`config.mk`:
```
export PLATFORM = asap7
export DESIGN_NAME = window_seq_ctrl
export DESIGN_NICKNAME = d
export VERILOG_FILES = /design/src/rtl/window_seq_ctrl.sv
export SDC_FILE = /design/constraint.sdc
export NUM_CORES = 1
export LEC_CHECK = 0
export BUFFER_PORTS_ARGS = -buffer_cell BUFx2_ASAP7_75t_R
export CAP_MARGIN = 25
export CORE_UTILIZATION = 30
export CORNER = BC
export CTS_CLUSTER_DIAMETER = 10
export DETAILED_ROUTE_END_ITERATION = 8
export GPL_TIMING_DRIVEN = 1
export PLACE_DENSITY = 0.56
export SYNTH_ARGS = -nofsm -noshare
export SYNTH_HDL_FRONTEND = slang
export SYNTH_SLANG_ARGS = --single-unit
```
`constraint.sdc`:
```
# times in ps, capacitances in fF
create_clock -name clk -period 270 [get_ports clk]
set_input_delay 27 -clock clk [delete_from_list [all_inputs] [get_ports clk]]
set_output_delay 27 -clock clk [all_outputs]
set_load 5 [all_outputs]
```
`src/rtl/window_seq_ctrl.sv`:
```
// Raster sequencer for one 3x3 window bank: issues one read per window and replays
// each read as a result-memory write after a fixed latency. Optional stall counter: WSC_STALL_CNT_EN.
module window_seq_ctrl #(
    parameter int COLS  = 256,
    parameter int ROWS  = 32,
    parameter int RD2WR = 3
) (
    input  logic                      clk,
    input  logic                      rst_n,
    input  logic                      start,
    input  logic                      hold,
    output logic                      rd,
    output logic                      wr,
    output logic [$clog2(ROWS)-1:0]   row,
    output logic [$clog2(COLS)-1:0]   col,
    output logic                      busy,
    output logic                      done,
    output logic [15:0]               stall_cnt
);

    localparam int RW  = $clog2(ROWS);
    localparam int CW  = $clog2(COLS);
    localparam int WCW = $clog2(ROWS * COLS + 1);

    localparam logic [RW-1:0]  LAST_ROW = RW'(ROWS - 1);
    localparam logic [CW-1:0]  LAST_COL = CW'(COLS - 1);
    localparam logic [WCW-1:0] LAST_WR  = WCW'(ROWS * COLS - 1);

    typedef enum logic [1:0] {
        IDLE  = 2'b00,
        RUN   = 2'b01,
        DRAIN = 2'b10,
        DONE  = 2'b11
    } state_t;

    state_t           state_q, state_d;
    logic             rd_q, rd_d;
    logic             busy_q, busy_d;
    logic             done_q, done_d;
    logic [RW-1:0]    row_q, row_d;
    logic [CW-1:0]    col_q, col_d;
    // Coordinates of the next window to issue; row_q/col_q hold the last issued one.
    logic [RW-1:0]    nrow_q, nrow_d;
    logic [CW-1:0]    ncol_q, ncol_d;
    logic [WCW-1:0]   wr_cnt_q, wr_cnt_d;
    logic [RD2WR-1:0] dl_q, dl_d;

    // Read-to-write delay line; it keeps shifting through hold because the
    // memory returns zeros on idle cycles and the rd-low slots never write.
    generate
        for (genvar gi = 0; gi < RD2WR; gi++) begin : g_dl
            if (gi == 0) begin : g_head
                assign dl_d[gi] = rd_q;
            end else begin : g_tap
                assign dl_d[gi] = dl_q[gi-1];
            end
        end
    endgenerate

    always_comb begin
        state_d  = state_q;
        rd_d     = 1'b0;
        busy_d   = busy_q;
        done_d   = 1'b0;
        row_d    = row_q;
        col_d    = col_q;
        nrow_d   = nrow_q;
        ncol_d   = ncol_q;
        wr_cnt_d = wr_cnt_q;

        if (state_q != IDLE && dl_q[RD2WR-1]) begin
            wr_cnt_d = wr_cnt_q + {{(WCW-1){1'b0}}, 1'b1};
        end

        case (state_q)
            IDLE: begin
                if (start) begin
                    state_d  = RUN;
                    busy_d   = 1'b1;
                    row_d    = '0;
                    col_d    = '0;
                    nrow_d   = '0;
                    ncol_d   = '0;
                    wr_cnt_d = '0;
                end
            end
            RUN: begin
                rd_d = !hold;
                if (!hold) begin
                    row_d = nrow_q;
                    col_d = ncol_q;
                    if (ncol_q == LAST_COL) begin
                        ncol_d = '0;
                        if (nrow_q == LAST_ROW) begin
                            state_d = DRAIN;
                        end else begin
                            nrow_d = nrow_q + 1'b1;
                        end
                    end else begin
                        ncol_d = ncol_q + 1'b1;
                    end
                end
            end
            DRAIN: begin
                if (dl_q[RD2WR-1] && wr_cnt_q == LAST_WR) begin
                    state_d = DONE;
                    done_d  = 1'b1;
                    busy_d  = 1'b0;
                end
            end
            DONE: begin
                state_d = IDLE;
            end
            default: begin
                state_d = IDLE;
            end
        endcase
    end

    always_ff @(posedge clk) begin
        if (!rst_n) begin
            state_q  <= IDLE;
            rd_q     <= 1'b0;
            busy_q   <= 1'b0;
            done_q   <= 1'b0;
            row_q    <= '0;
            col_q    <= '0;
            nrow_q   <= '0;
            ncol_q   <= '0;
            wr_cnt_q <= '0;
            dl_q     <= '0;
        end else begin
            state_q  <= state_d;
            rd_q     <= rd_d;
            busy_q   <= busy_d;
            done_q   <= done_d;
            row_q    <= row_d;
            col_q    <= col_d;
            nrow_q   <= nrow_d;
            ncol_q   <= ncol_d;
            wr_cnt_q <= wr_cnt_d;
            dl_q     <= dl_d;
        end
    end

    assign rd   = rd_q;
    assign wr   = dl_q[RD2WR-1];
    assign row  = row_q;
    assign col  = col_q;
    assign busy = busy_q;
    assign done = done_q;

`ifdef WSC_STALL_CNT_EN
    logic [15:0] stall_cnt_q, stall_cnt_d;

    always_comb begin
        stall_cnt_d = stall_cnt_q;
        if (state_q == IDLE && start) begin
            stall_cnt_d = '0;
        end else if (state_q == RUN && hold && stall_cnt_q != 16'hFFFF) begin
            stall_cnt_d = stall_cnt_q + 16'd1;
        end
    end

    always_ff @(posedge clk) begin
        if (!rst_n) begin
            stall_cnt_q <= '0;
        end else begin
            stall_cnt_q <= stall_cnt_d;
        end
    end

    assign stall_cnt = stall_cnt_q;
`else
    assign stall_cnt = 16'h0000;
`endif

endmodule

```
# == After elaboration in Yosys (flattened, before gate mapping) ==
# Index checks and enable logic that the tools add are counted.
# word_totals
ff_bits,48
output_inout_bits,33
word_cells,64
# classes
add_sub_neg,3
eq_ne,12
mux,26
reduce_logical,13
# ops
operator,n
$mux 14,3
$mux 8,4
$pmux 8 s2,2
$mux 5,5
$pmux 5 s2,2
$add 14x1->14 const B,1
$eq 14x13->1 const B,1
$ne 2x2->1 const B,6
$mux 2,5
$reduce_and 5->1,2
$add 8x1->8 const B,1
$eq 8x8->1 const B,1
$pmux 2 s4,1
$reduce_and 3->1,2
$reduce_bool 2->1,3
$add 5x1->5 const B,1
$eq 5x5->1 const B,1
$eq 2x2->1 const B,2
$reduce_and 2->1,2
$mux 1,3
$eq 2x1->1 const B,1
$logic_and 1x1->1,2
$logic_not 2->1,1
$pmux 1 s2,1
$logic_not 1->1,1

# == Depth between registers and ports, before layout ==
# logic_depth
depth_word,5
ltp_mapped,6
ltp_nobuf,5

# == Worst setup path after synthesis ==
# No wires, ideal clock.
# synth_path
path_kind,register -> register
start,register ncol_q[2]
end,register nrow_q[2]
setup_time_ps,15.1
t_arrival_ps,185.9
required_ps,254.9
slack_ps,69.0
path_stages_with_launch,6
cell_sequence,DFFHQNx1 -> OR4x1 -> OR5x1 -> OAI21x1 -> AND5x1 -> OA21x2
# synth_via
elab_chain_len,3
# synth_rtl
element,line,rtl
"start, declared",44,"logic [CW-1:0] ncol_q, ncol_d;"
"start signal, assigned",140,ncol_q <= ncol_d;
$eq 8x8->1,92,if (ncol_q == LAST_COL) begin
$ne 2x2->1 (no line),-,
$reduce_and 5->1 (no line),-,
"end signal, assigned",139,nrow_q <= nrow_d;
"end, declared",43,"logic [RW-1:0] nrow_q, nrow_d;"
# Every way passes these cells.
# A chain may end at the register's enable or synchronous reset.

# == Final worst setup path ==
# layout_path
start,register state_q[1]
end,register ncol_q[2]
# layout_via
elab_chain_len,3
elab_cells_between_ends,7
cone_classes,eq/ne: 3; mux: 1; reduce/logical: 3
# layout_rtl
element,line,rtl
"start, declared",36,"state_t state_q, state_d;"
"start signal, assigned",133,state_q <= state_d;
$eq 2x1->1 or $logic_not 2->1 (tied branches),75,case (state_q)
$ne 2x2->1 (no line) or $reduce_bool 2->1 (tied branches),-,
$reduce_and 3->1 (no line),-,
# Parallel ways exist; a longest one is shown, timed or not.

==> flow_metrics.env <==
export IMPL_cts_resized_gates=0
export IMPL_status="finished clean"
export IMPL_synth_area_sq_um=31.0
export IMPL_yosysSeqAreaShare_pct=45.1
export IMPL_nets=264
export IMPL_maxSlewViolCount=0
export IMPL_place_area_sq_um=33.6
export IMPL_final_cell_mix="DFFHQNx1, INVx1, BUFx2"
export IMPL_cellPowerDensity_nw_per_um2=13300
export IMPL_cellLeakagePower_uw=0.0197
export IMPL_postRouteAntennaNets=0
export IMPL_routabilityCongestion=0.499
export IMPL_vias=1980
export IMPL_grt_pass1_wl_microns=833
export IMPL_port_buffers=20
export IMPL_hold_buffers=0
export IMPL_avgSynthCellArea_sq_um=0.129
export IMPL_wire_per_inst_microns=1.53
export IMPL_num_rows=37
export IMPL_die_x_microns=12.2
export IMPL_tritoncts_num_buffers=5
export IMPL_drtIter0Drc=70
export IMPL_grt_pass1_vias=1890
export IMPL_grt_max_degree=25
export IMPL_yosysWarnings=1
export IMPL_drt_total_wl_microns=512
export IMPL_syn2layout_area_growth_pct=10.4
export IMPL_cp_max_fo=14
export IMPL_cts_clk_slew_worst_paths_ps=29
export IMPL_tightest_slew_ps=71.2
export IMPL_cp_required_ps=303
export IMPL_drv_cap=0
export IMPL_vias_per_cell=5.93
export IMPL_cts_tree="done"
export IMPL_ios=37
export IMPL_finalCritPeriodShare_pct=81.5
export IMPL_min_delay_path_class="input port to flop"
export IMPL_firstDrtPassIters=4
export IMPL_dieArea_sq_um=148
export IMPL_clockBufferDepth=2
export IMPL_final_setup_tns_ps=0
export IMPL_start_util_pct=30.8
export IMPL_dpl_hpwl_microns=383
export IMPL_hold_violations=0
export IMPL_vdd_ir_drop_max_v=0.00368
export IMPL_crit_arrival_ps=253
export IMPL_drive_gt1_share_pct=23.8
export IMPL_die_height_microns=12.2
export IMPL_hold_slack_ps=19.9
export IMPL_cts_setup_buffers=0
export IMPL_mostFrequentLayoutCell="DFFHQNx1"
export IMPL_synthCells=241
export IMPL_finClkSkew_ps=4.64
export IMPL_crit_type="flop to flop"
export IMPL_core_sq_um=101
export IMPL_grt_use_total_pct=4.24
export IMPL_rsz0062_at_grt="false"
export IMPL_post_route_min_period_ps=220
export IMPL_final_cell_area_sq_um=34.3
export IMPL_gr_total_overflow=0
export IMPL_cts_max_level=2
export IMPL_num_antenna_cells=0
export IMPL_setup_slack_ps=49.8
export IMPL_drc_errors=0
export IMPL_startpoint_type="flop"
export IMPL_place_ws_ps=51.2
export IMPL_cts_sinks=48
export IMPL_ys_ff_latch=48
export IMPL_maxSlewHeadroom_pct=77.7
export IMPL_clock_latency_ps=42
export IMPL_setup_viol=0
export IMPL_worstSetupEndpointType="flop"
export IMPL_root_buffer="BUFx2"
export IMPL_ys_types=34
export IMPL_fmax_mhz=4540
## critical path, stage by stage (launching register included)
cell and delay [ps]:
DFFHQNx1 66, NAND3x1 35, OA31x2 42, OR3x1 24, XOR2x2 27, AND2x2 14
## kinds of logic (layout without fill, tap and decap cells)
group,count (synthesis),after routing,synth area share (%)
DFF,48,48,45.1
AOI/OAI and AO/OA,37,37,14.4
buffers and inverters,56,60,10.2
xor gates and xnor gates,2,2,1.03
other,1,16,0.141
and+or+nand+nor,97,97,29.1
## through the flow
stage / utilization [%] / cells / power [uW]
global route: 34.0 / 334 / 471
finish: 34.0 / 334 / 457
floorplan: - / 256 / 332
global placement: 33.3 / 327 / 331
detailed placement: 33.3 / 327 / 331
CTS: 34.0 / 334 / 461
## worst paths after layout
path / start / to / slack [ps] / cells after the start
worst max register to register: state_q[1] / ncol_q[2] / 50 / 5
worst max-delay path: state_q[1] / ncol_q[2] / 50 / 5
worst min-delay path: start / busy / 20 / 3
worst min register to register: dl_q[1] / dl_q[2] / 34 / 1
## registers in the layout, indices dropped and copies added (netlist names)
name / cells
state_q: 2
dl_q: 3
wr_cnt_q: 14
nrow_q: 5
done: 1
rd: 1
ncol_q: 8
col: 8
row: 5
busy: 1
## cells in the mapped netlist
| cell | n | area [sq um] |
|---|---|---|
| DFFHQNx1 | 48 | 14.0 |
| INVx1 | 32 | 1.40 |
| BUFx2 | 21 | 1.53 |
| NAND2x1 | 19 | 1.66 |
| AND3x1 | 18 | 1.57 |
| OR3x1 | 15 | 1.31 |
| AND2x2 | 9 | 0.787 |
| AO32x1 | 9 | 1.05 |
| OR2x2 | 8 | 0.700 |
| NOR2x1 | 7 | 0.612 |
| AO21x1 | 6 | 0.525 |
| OA21x2 | 6 | 0.612 |
| OAI22x1 | 6 | 0.875 |
| OR4x1 | 6 | 0.612 |
| AND4x1 | 4 | 0.408 |
| OR5x1 | 4 | 0.467 |
| AOI21x1 | 3 | 0.350 |
| OAI21x1 | 3 | 0.350 |
| BUFx3 | 2 | 0.175 |
| AND4x2 | 1 | 0.117 |
| AND5x1 | 1 | 0.117 |
| AO211x2 | 1 | 0.233 |
| INVx2 | 1 | 0.0583 |
| NAND2x2 | 1 | 0.146 |
| NAND3x1 | 1 | 0.160 |
| OA211x2 | 1 | 0.117 |
| OA31x2 | 1 | 0.219 |
| OA33x2 | 1 | 0.146 |
| OR2x4 | 1 | 0.117 |
| OR3x4 | 1 | 0.131 |
| OR4x2 | 1 | 0.117 |
| TIELOx1 | 1 | 0.0437 |
| XNOR2x2 | 1 | 0.160 |
| XOR2x2 | 1 | 0.160 |
## area by class of cell
cell class	instances	area, sq um
fill	490	66.6
timing repair buffer	20	1.46
tap	74	2.16
multi-input combinational	136	13.8
sequential	48	14.0
inverter	33	1.46
tie	16	0.700
clock buffer	7	0.671
## power breakdown
group,switching (uW),internal [uW],total (uW)
sequential,4.03,270,274
combinational,33.9,11.7,45.6
clock,81.5,55.1,137
## layer usage
layer  wire length [microns]  vias up  GRT usage [%]
M1                         -      827              -
M2                       221     1049           9.78
M3                       232       84           7.88
M4                        42       20           1.90
M5                        16        0           1.33
M6                         0        0              0
M7                         0        -              0
No activity file was read; power rests on OpenSTA's default activity.
